$ cat src/rtl/seg_scan_controller.sv
// Time-multiplexed scan controller for NUM_DIGITS common-anode digits sharing one decoder.
// Optional build macro: LEADING_ZERO_BLANK_EN (blanks zero digits above the top nonzero one).
module seg_scan_controller #(
    parameter int unsigned NUM_DIGITS = 4,
    parameter int unsigned SCAN_DIV   = 50000,
    parameter int unsigned DIV_W      = 16
) (
    input  logic                    clk,
    input  logic                    rst,
    input  logic                    load,
    input  logic [4*NUM_DIGITS-1:0] value_in,
    input  logic                    blank_all,
    output logic [3:0]              digit_code,
    output logic [NUM_DIGITS-1:0]   an_n,
    output logic [2:0]              digit_idx,
    output logic                    frame_done,
    output logic                    upd_pending
);

    localparam int unsigned         ValW    = 4 * NUM_DIGITS;
    localparam logic [DIV_W-1:0]    DivLast = DIV_W'(SCAN_DIV - 1);
    localparam logic [2:0]          IdxLast = 3'(NUM_DIGITS - 1);

    logic [DIV_W-1:0]      presc_q, presc_d;
    logic [2:0]            idx_q, idx_d;
    logic [ValW-1:0]       shadow_q, shadow_d;
    logic [ValW-1:0]       disp_q, disp_d;
    logic                  pend_q, pend_d;
    logic [NUM_DIGITS-1:0] an_q, an_d;
    logic [3:0]            code_q, code_d;
    logic                  frame_done_q, frame_done_d;

    logic tick;
    logic wrap;

    assign tick = (presc_q == DivLast);
    assign wrap = tick && (idx_q == IdxLast);

    always_comb begin
        presc_d      = tick ? '0 : presc_q + 1'b1;
        idx_d        = idx_q;
        if (tick) begin
            idx_d = wrap ? 3'd0 : idx_q + 3'd1;
        end
        frame_done_d = wrap;

        shadow_d = shadow_q;
        disp_d   = disp_q;
        pend_d   = pend_q;
        // A load coinciding with the wrap bypasses the shadow so it is not delayed a frame.
        if (load && wrap) begin
            shadow_d = value_in;
            disp_d   = value_in;
            pend_d   = 1'b0;
        end else begin
            if (wrap && pend_q) begin
                disp_d = shadow_q;
                pend_d = 1'b0;
            end
            if (load) begin
                shadow_d = value_in;
                pend_d   = 1'b1;
            end
        end
    end

`ifdef LEADING_ZERO_BLANK_EN
    logic [NUM_DIGITS-1:0] lead_zero;
    logic                  nz_seen;

    always_comb begin
        lead_zero = '0;
        nz_seen   = 1'b0;
        for (int i = NUM_DIGITS - 1; i >= 0; i--) begin
            if (disp_q[4*i +: 4] != 4'h0) begin
                nz_seen = 1'b1;
            end
            lead_zero[i] = !nz_seen && (i != 0);
        end
    end
`endif

    always_comb begin
        an_d   = '1;
        code_d = 4'hF;
        if (!blank_all) begin
            for (int i = 0; i < NUM_DIGITS; i++) begin
                an_d[i] = (idx_q != 3'(i));
                if (idx_q == 3'(i)) begin
`ifdef LEADING_ZERO_BLANK_EN
                    code_d = lead_zero[i] ? 4'hF : disp_q[4*i +: 4];
`else
                    code_d = disp_q[4*i +: 4];
`endif
                end
            end
        end
    end

    always_ff @(posedge clk or posedge rst) begin
        if (rst) begin
            presc_q      <= '0;
            idx_q        <= '0;
            shadow_q     <= '0;
            disp_q       <= '0;
            pend_q       <= 1'b0;
            an_q         <= '1;
            code_q       <= 4'hF;
            frame_done_q <= 1'b0;
        end else begin
            presc_q      <= presc_d;
            idx_q        <= idx_d;
            shadow_q     <= shadow_d;
            disp_q       <= disp_d;
            pend_q       <= pend_d;
            an_q         <= an_d;
            code_q       <= code_d;
            frame_done_q <= frame_done_d;
        end
    end

    assign digit_code  = code_q;
    assign an_n        = an_q;
    assign digit_idx   = idx_q;
    assign frame_done  = frame_done_q;
    assign upd_pending = pend_q;

endmodule

$ cat config.mk
export PLATFORM = asap7
export DESIGN_NAME = seg_scan_controller
export DESIGN_NICKNAME = d
export VERILOG_FILES = /design/src/rtl/seg_scan_controller.sv
export SDC_FILE = /design/constraint.sdc
export NUM_CORES = 1
export LEC_CHECK = 0
export BUFFER_PORTS_ARGS = -buffer_cell BUFx2_ASAP7_75t_R
export CORE_MARGIN = 1
export CORE_UTILIZATION = 60
export CORNER = BC
export DETAILED_ROUTE_END_ITERATION = 6
export PLACE_DENSITY = 0.9
export REMOVE_ABC_BUFFERS = 1
export SLEW_MARGIN = 20
export SYNTH_ARGS = -nofsm -noshare
export SYNTH_HDL_FRONTEND = slang
export SYNTH_SLANG_ARGS = --single-unit
$ cat constraint.sdc
# times in ps, capacitances in fF
create_clock -name clk -period 470 [get_ports clk]
set_input_delay 94 -clock clk [delete_from_list [all_inputs] [get_ports clk]]
set_output_delay 94 -clock clk [all_outputs]
set_load 10 [all_outputs]
==> results of run 1 <==
-- routing by layer --
layer | wire length [um] | global-route usage (%) | up-vias
M2 | 274 | 17.5 | 1692
M4 | 74 | 2.30 | 26
M6 | 0 | 0 | 0
M7 | 0 | 0 | -
M1 | - | - | 1193
M3 | 384 | 15.7 | 167
M5 | 25 | 3.21 | 0
-- flip-flops by register name, indices dropped and copies added, names as in the netlist --
signal,cells
upd_pending,1
digit_code,4
digit_idx,3
disp_q,16
an_n,4
frame_done,1
shadow_q,16
presc_q,16
-- layout make-up --
class                      count  area share [%]
sequential                    61            41.2
multi-input combinational    189            39.7
tie                           61            4.75
timing repair buffer          34            4.47
tap                           66            3.43
inverter                      40            3.14
clock buffer                  13            2.83
clock inverter                 3           0.468
-- through the flow --
stage / instance area, sq um / instances / power (uW) / hold WS, ps
final: 56.1 / 467 / 345 / 37.2
after global routing: 56.1 / 467 / 354 / 38.3
after CTS: 56.1 / 467 / 345 / 37.7
after detailed placement: 54.3 / 451 / 187 / 37.5
after global placement: 54.3 / 451 / 187 / 37.2
after floorplan: 49.8 / 351 / 180 / 35.8
-- worst max-delay path, delay by kind of cell (launching register included) --
family | cells | cell delay (ps)
buf+inv | 2 | 85
flops | 1 | 73
-- path summary, 6_finish.rpt --
kind,startpoint,to,slack [ps],cells past startpoint
setup reg to reg,presc_q[0],digit_idx[1],239,4
min in group asynchronous,rst,presc_q[3],89,2
hold / removal,disp_q[6],disp_q[6],37,1
max in group asynchronous,rst,digit_code[0],303,2
setup / recovery,digit_idx[1],digit_idx[1],169,2
hold reg to reg,disp_q[6],disp_q[6],37,1
-- report_power, final --
part | switching (uW) | internal (uW)
clock network | 75.1 | 86.7
logic | 17.9 | 9.54
registers | 3.26 | 152
total | 96.3 | 248
-- cell families after synthesis --
logic type,Yosys count
compound gates,71
flops,61
simple gates,109
buf+inv,65
xor+xnor,9
other cells,1
-- layout by cell type, fill, tap and decap left out, types with 5 or more instances in the layout --
| cell type | Yosys | layout |
|---|---|---|
| BUFx2 | 17 | 41 |
| AO211x2 | 18 | 18 |
| INVx1 | 40 | 39 |
| NAND2x1 | 28 | 28 |
| AND2x2 | 14 | 14 |
| OR4x1 | 21 | 21 |
| TIEHIx1 | 1 | 61 |
| DFFASRHQNx1 | 61 | 61 |
| OR5x1 | 15 | 15 |
| XOR2x2 | 5 | 5 |
| AO21x1 | 9 | 9 |
| OA21x2 | 21 | 21 |
| NOR2x1 | 5 | 5 |
| OAI21x1 | 19 | 19 |
| AND3x1 | 5 | 5 |
| OR3x1 | 6 | 6 |
==> results.py, run 1 <==
metrics = {
    "status": {
        "status": "complete, no violations",
    },
    "route": {
        "wl_per_cell_um": 1.63,
        "vias": 3078,
        "route.detailed.drc": 0,
        "drt-initial-drc-count": 78,
        "vias_per_cell": 6.59,
        "ant_nets": 0,
        "first_pass_iters": 4,
        "wl_um": 759,
    },
    "sta": {
        "rsz0062_at_grt": "no",
        "setup_ws_ps": 169,
        "post-route-period-util_pct": 63.9,
        "finalCriticalPeriod_ps": 301,
        "finalClockSkew_ps": 3.51,
        "max_slew_margin_pct": 34.2,
        "hold_violations": 0,
        "setup_violations": 0,
        "worst_slew_pin_slew_ps": 211,
        "max_freq_ghz": 3.33,
        "slew_viol_final": 0,
        "setup_tns_ps": 0,
    },
    "synth": {
        "syn_area_per_cell_sq_um": 0.157,
        "synth_comb_area_leader": "simple AND/OR/NAND/NOR gates",
        "ys_top_cells_by_count": "DFFASRHQNx1 (61), INVx1 (40), NAND2x1 (28)",
        "yosysTopAreaCellShare_pct": 46.7,
        "synth-main-ff-cell": "DFFASRHQNx1",
        "synth_fa_ha_area_share_pct": 0,
        "yosysWarnings": 1,
        "synthCells": 316,
        "yosysTopAreaCell": "DFFASRHQNx1",
        "synth-async-reset-ratio_pct": 100,
        "synth-xor-area-share_pct": 2.95,
        "synthesis.area_sq_um": 49.5,
        "ys_seq_elements": 61,
        "yosys-top-cells-area": "DFFASRHQNx1 (47%), AO211x2 (8.5%), NAND2x1 (4.9%)",
        "synth-compound-area-share_pct": 20.4,
        "synth_most_common_cell": "DFFASRHQNx1",
        "yosys.area_share.simple_pct": 21.7,
        "synth.distinct_cells": 33,
        "yosysSeqAreaShare_pct": 46.7,
    },
    "floorplanning": {
        "die_area_sq_um": 123,
        "rows": 33,
        "start_util_pct": 61.6,
        "die_width_um": 11.1,
        "io_pins": 33,
        "die_height_um": 11.1,
        "coreArea_sq_um": 80.4,
    },
    "power_and_ir_drop": {
        "p_leak_uw": 0.0281,
        "ir_worst_vdd_uv": 2270,
        "powerDensity_nw_per_um2": 6140,
    },
    "placement": {
        "portBuffers": 32,
        "gp_routability_congestion": 0.539,
        "place.detailed.hpwl_um": 537,
        "pre_cts_slack_ps": 170,
    },
    "critical_path": {
        "path_class": "reg -> out",
        "crit_path_max_incr_delay_ps": 73,
        "crit_chain": "INVx1, BUFx2",
        "cp.required_ps": 376,
        "worstPathArrival_ps": 207,
        "cp_max_fo": 14,
        "cp-start-kind": "register",
        "endpoint_kind": "output pin",
        "cpMaxStageDelayCell": "DFFASRHQNx1",
    },
    "cts": {
        "cts_tree": "built",
        "clock_latency_ps": 46,
        "clockRootBuffer": "BUFx2",
        "clock_path_buffers": 2,
        "cts.sinks": 61,
        "clk_pin_slew_worst_paths_ps": 24,
        "cts_resized": 0,
        "cts_buffers": 9,
        "post-cts-setup-buffers": 0,
        "postCtsHoldBufs": 0,
        "htreeDepth": 3,
    },
    "final_layout": {
        "seqCellArea_sq_um": 23.1,
        "num_antenna_cells": 0,
        "nNetsFinal": 416,
        "post-route-util_pct": 69.9,
        "n_fill_cell": 380,
        "syn2layout_area_growth_pct": 13.4,
        "multi_input_area_sq_um": 22.3,
        "drive_gt1_share_pct": 30.4,
    },
    "hold_path": {
        "min-delay-path-class": "reg -> reg",
    },
    "global_routing": {
        "grt_pass1_vias": 2872,
        "track_usage_pct": 7.85,
        "grt_pass1_wl_mm": 1.25,
        "overflow": 0,
        "grt_start_max_net_pins": 62,
    },
    "job": {
        "cap_violations": 0,
    },
}
(Power assumes the default switching activity.)
==> inputs of run 2 (changes only) <==
==> constraint.sdc (replaced) <==
# times in ps, capacitances in fF
create_clock -name clk -period 280 [get_ports clk]
set_input_delay 56 -clock clk [delete_from_list [all_inputs] [get_ports clk]]
set_output_delay 56 -clock clk [all_outputs]
set_load 10 [all_outputs]
==> results.py, run 2 (synthesis gave the netlist of run 1 again) <==
metrics = {
    "sta": {
        "hold_violations": 0,
        "setup_violations": 0,
        "rsz0062_at_grt": "no",
        "finalClockSkew_ps": 3.75,
        "slew_viol_final": 0,
        "finalCriticalPeriod_ps": 249,
        "setup_tns_ps": 0,
        "worst_slew_pin_slew_ps": 116,
        "max_freq_ghz": 4.01,
        "post-route-period-util_pct": 89.0,
        "max_slew_margin_pct": 63.7,
    },
    "global_routing": {
        "grt_pass1_vias": 2932,
        "track_usage_pct": 8.20,
        "grt_pass1_wl_mm": 1.32,
        "overflow": 0,
        "grt_start_max_net_pins": 35,
    },
    "route": {
        "vias_per_cell": 6.68,
        "wl_um": 775,
        "wl_m3_um": 391,
        "route.detailed.drc": 0,
        "first_pass_iters": 4,
        "drt-m2-wl_um": 282,
        "wl_per_cell_um": 1.65,
        "drt-initial-drc-count": 105,
        "ant_nets": 0,
        "route.m4.wl_um": 75,
        "vias": 3147,
    },
    "cts": {
        "clk_pin_slew_worst_paths_ps": 21,
        "clock_path_buffers": 2,
        "htreeDepth": 3,
        "clockRootBuffer": "BUFx2",
        "cts_buffers": 9,
        "clock_latency_ps": 44,
        "post-cts-setup-buffers": 0,
        "cts_resized": 0,
        "cts.sinks": 61,
        "postCtsHoldBufs": 0,
        "cts_tree": "built",
    },
    "floorplanning": {
        "die_area_sq_um": 123,
        "die_width_um": 11.1,
        "io_pins": 33,
        "coreArea_sq_um": 80.4,
        "start_util_pct": 61.6,
        "rows": 33,
        "die_height_um": 11.1,
    },
    "final_layout": {
        "multi_input_area_sq_um": 22.3,
        "n_fill_cell": 379,
        "drive_gt1_share_pct": 31.1,
        "nNetsFinal": 421,
        "reg_top3": "disp_q (16), presc_q (16), shadow_q (16)",
        "final_cell_area_sq_um": 56.3,
        "seqCellArea_sq_um": 23.1,
        "final_cell_mix": "DFFASRHQNx1 (61), TIEHIx1 (61), BUFx2 (43), INVx1 (39), NAND2x1 (28)",
        "num_antenna_cells": 0,
        "syn2layout_area_growth_pct": 13.8,
    },
    "critical_path": {
        "worstPathArrival_ps": 193,
        "endpoint_kind": "output pin",
        "cp-start-kind": "register",
        "r2r_start": "presc_q[0]",
        "cp_max_fo": 11,
        "path_class": "reg -> out",
        "cp.required_ps": 224,
        "regToRegSetupSlack_ps": 51,
        "cp-startpoint": "digit_idx[0]",
    },
    "power_and_ir_drop": {
        "power.total_uw": 540,
        "p_leak_uw": 0.0283,
        "ir_worst_vdd_uv": 3120,
        "powerDensity_nw_per_um2": 9580,
    },
    "job": {
        "cap_violations": 0,
    },
    "hold_path": {
        "hp-start": "value_in[4]",
        "min-delay-path-class": "in -> reg",
    },
    "placement": {
        "portBuffers": 32,
        "gp_routability_congestion": 0.526,
        "dpl_cell_area_sq_um": 54.8,
        "place.detailed.hpwl_um": 565,
    },
    "status": {
        "status": "complete, no violations",
    },
}
## run 2: cell types whose count changed in the layout (fill, tap and decap cells not counted), sizes merged
cell,change
INV,-3
BUF,+7
## run 2: layer usage
| layer | GRT usage, % | up-vias | part of all wire (%) |
|---|---|---|---|
| M1 | - | 1202 | - |
| M3 | 16.9 | 194 | 50 |
| M5 | 2.97 | 2 | 3.1 |
| M4 | 1.94 | 27 | 9.7 |
| M7 | 0 | - | 0 |
| M2 | 18.3 | 1722 | 36 |
| M6 | 0 | 0 | 0.13 |
## run 2: cell type report
cell class | instances | area share (%)
Clock buffer | 15 | 2.77
Inverter | 40 | 3.13
Multi-Input combinational cell | 189 | 39.6
Sequential cell | 61 | 41.0
Tap cell | 66 | 3.42
Tie cell | 61 | 4.74
Timing Repair Buffer | 39 | 5.33
## run 2: where the power goes
part           leakage [uW]  internal (uW)  switching (uW)  total (uW)
Sequential          0.00724            255            5.44         261
Combinational        0.0199           16.6            30.4        47.0
Clock               0.00116            123             109         232
## run 2: final timing paths
path                                end  cells past startpoint
hold / removal              shadow_q[4]                      2
setup reg to reg           digit_idx[1]                      4
setup / recovery           digit_idx[0]                      2
max in group asynchronous  shadow_q[11]                      3
hold reg to reg               disp_q[3]                      1
min in group asynchronous    presc_q[4]                      2
## run 2: per-stage QoR
step / utilization (%) / cells / hold WS [ps] / worst slack (ps)
after floorplan: - / 351 / 35.8 / 45.2
after global placement: 68.2 / 456 / 37.0 / 60.8
final: 70.1 / 471 / 24.8 / 30.7
after detailed placement: 68.2 / 456 / 37.4 / 58.0
after CTS: 70.1 / 471 / 23.8 / 30.0
after global routing: 70.1 / 471 / 22.0 / 23.8
## run 2: worst max-delay path, cell delays in order, from the launching register on
cell and delay [ps]:
DFFASRHQNx1 74, INVx1 40, BUFx2 34
==> inputs of run 3 (changes only) <==
--- a/config.mk
+++ b/config.mk
@@ -10,6 +10,7 @@
 export CORE_UTILIZATION = 60
 export CORNER = BC
 export DETAILED_ROUTE_END_ITERATION = 6
+export MAX_ROUTING_LAYER = M5
 export PLACE_DENSITY = 0.9
 export REMOVE_ABC_BUFFERS = 1
 export SLEW_MARGIN = 20
==> results.py, run 3 (synthesis gave the netlist of run 1 again) <==
metrics = {
    "status": {
        "status": "complete, no violations",
    },
    "route": {
        "drt-initial-drc-count": 44,
        "wl_um": 757,
        "wl_per_cell_um": 1.62,
        "vias_per_cell": 6.70,
        "vias": 3134,
        "ant_nets": 0,
        "first_pass_iters": 4,
        "route.detailed.drc": 0,
    },
    "job": {
        "cap_violations": 0,
    },
    "cts": {
        "postCtsHoldBufs": 0,
        "clockRootBuffer": "BUFx2",
        "cts_resized": 0,
        "cts.sinks": 61,
        "cts_buffers": 9,
        "htreeDepth": 3,
        "clock_path_buffers": 2,
        "clk_pin_slew_worst_paths_ps": 21,
        "cts_tree": "built",
        "post-cts-setup-buffers": 0,
        "clock_latency_ps": 43,
    },
    "critical_path": {
        "worstPathArrival_ps": 193,
        "cp_max_fo": 11,
        "cp-start-kind": "register",
        "cpMaxStageDelayCell": "DFFASRHQNx1",
        "endpoint_kind": "output pin",
        "crit_chain": "INVx1, BUFx2",
        "path_class": "reg -> out",
        "cp.required_ps": 224,
        "crit_path_max_incr_delay_ps": 74,
    },
    "final_layout": {
        "seqCellArea_sq_um": 23.1,
        "num_antenna_cells": 0,
        "final-instance-count-excl-fill": 468,
        "nNetsFinal": 421,
        "n_fill_cell": 391,
        "final_cell_mix": "DFFASRHQNx1 (61), TIEHIx1 (61), BUFx2 (44), INVx1 (39), NAND2x1 (28)",
        "reg_top3": "disp_q (16), presc_q (16), shadow_q (16)",
        "syn2layout_area_growth_pct": 12.4,
        "drive_gt1_share_pct": 30.6,
        "multi_input_area_sq_um": 22.3,
    },
    "placement": {
        "gp_routability_congestion": 0.585,
        "dp.cells": 456,
        "portBuffers": 32,
        "place.detailed.hpwl_um": 549,
    },
    "floorplanning": {
        "rows": 33,
        "coreArea_sq_um": 80.4,
        "die_width_um": 11.1,
        "start_util_pct": 61.6,
        "die_area_sq_um": 123,
        "io_pins": 33,
        "die_height_um": 11.1,
    },
    "hold_path": {
        "min-delay-path-class": "in -> reg",
    },
    "sta": {
        "worst_slew_pin_slew_ps": 120,
        "max_slew_margin_pct": 62.6,
        "slew_viol_final": 0,
        "rsz0062_at_grt": "no",
        "finalClockSkew_ps": 3.52,
        "finalCriticalPeriod_ps": 249,
        "setup_violations": 0,
        "max_freq_ghz": 4.02,
        "hold_violations": 0,
        "post-route-period-util_pct": 88.9,
        "setup_tns_ps": 0,
    },
    "global_routing": {
        "grt_pass1_vias": 2988,
        "grt_pass1_wl_mm": 1.32,
        "overflow": 0,
        "grt_start_max_net_pins": 35,
        "track_usage_pct": 10.6,
    },
    "power_and_ir_drop": {
        "powerDensity_nw_per_um2": 8340,
        "p_leak_uw": 0.0277,
        "ir_worst_vdd_uv": 2570,
    },
}
## run 3: worst paths after layout
path | startpoint | to | slack, ps | cells after the start
setup / recovery | digit_idx[0] | digit_idx[0] | 31 | 2
hold / removal | value_in[13] | shadow_q[13] | 25 | 2
setup reg to reg | presc_q[0] | digit_idx[2] | 52 | 4
hold reg to reg | disp_q[3] | disp_q[3] | 37 | 1
max in group asynchronous | rst | shadow_q[10] | 176 | 3
min in group asynchronous | rst | shadow_q[14] | 36 | 2
## run 3: routing by layer
metal	track usage, %	wire length [um]	vias to the layer above	part of all wire [%]
M1	-	-	1199	-
M2	18.9	279	1702	37
M3	16.4	386	212	51
M4	1.61	72	21	9.5
M5	2.97	18	0	2.4
M6	-	0	0	0
M7	-	0	-	0
## run 3: worst max-delay path, delay by kind of cell, from the launching register on
family / cells / cell delay (ps)
buf+inv: 2 / 75
flops: 1 / 74
## run 3: final cells by class
class,instances,share of cell area [%]
clock buffer,12,1.57
multi-input combinational,189,40.1
sequential,61,41.6
tie,61,4.79
timing repair buffer,39,5.40
inverter,40,3.17
tap,66,3.46
## run 3: per-stage QoR
step | util [%] | instance area (sq um) | power (uW) | hold WS, ps | setup WS (ps)
3_3_place_gp | 68.2 | 54.8 | 314 | 37.0 | 60.2
5_1_grt | 69.3 | 55.7 | 480 | 22.0 | 25.0
4_1_cts | 69.3 | 55.7 | 465 | 24.3 | 31.5
3_5_place_dp | 68.2 | 54.8 | 315 | 37.2 | 57.7
6_report | 69.3 | 55.7 | 464 | 25.2 | 31.1
2_1_floorplan | - | 49.8 | 302 | 35.8 | 45.2
## run 3: where the power goes
part           internal [uW]  total (uW)  switching, uW
clock network           56.1         156           99.9
registers                256         261           5.50
logic                   16.6        46.9           30.3
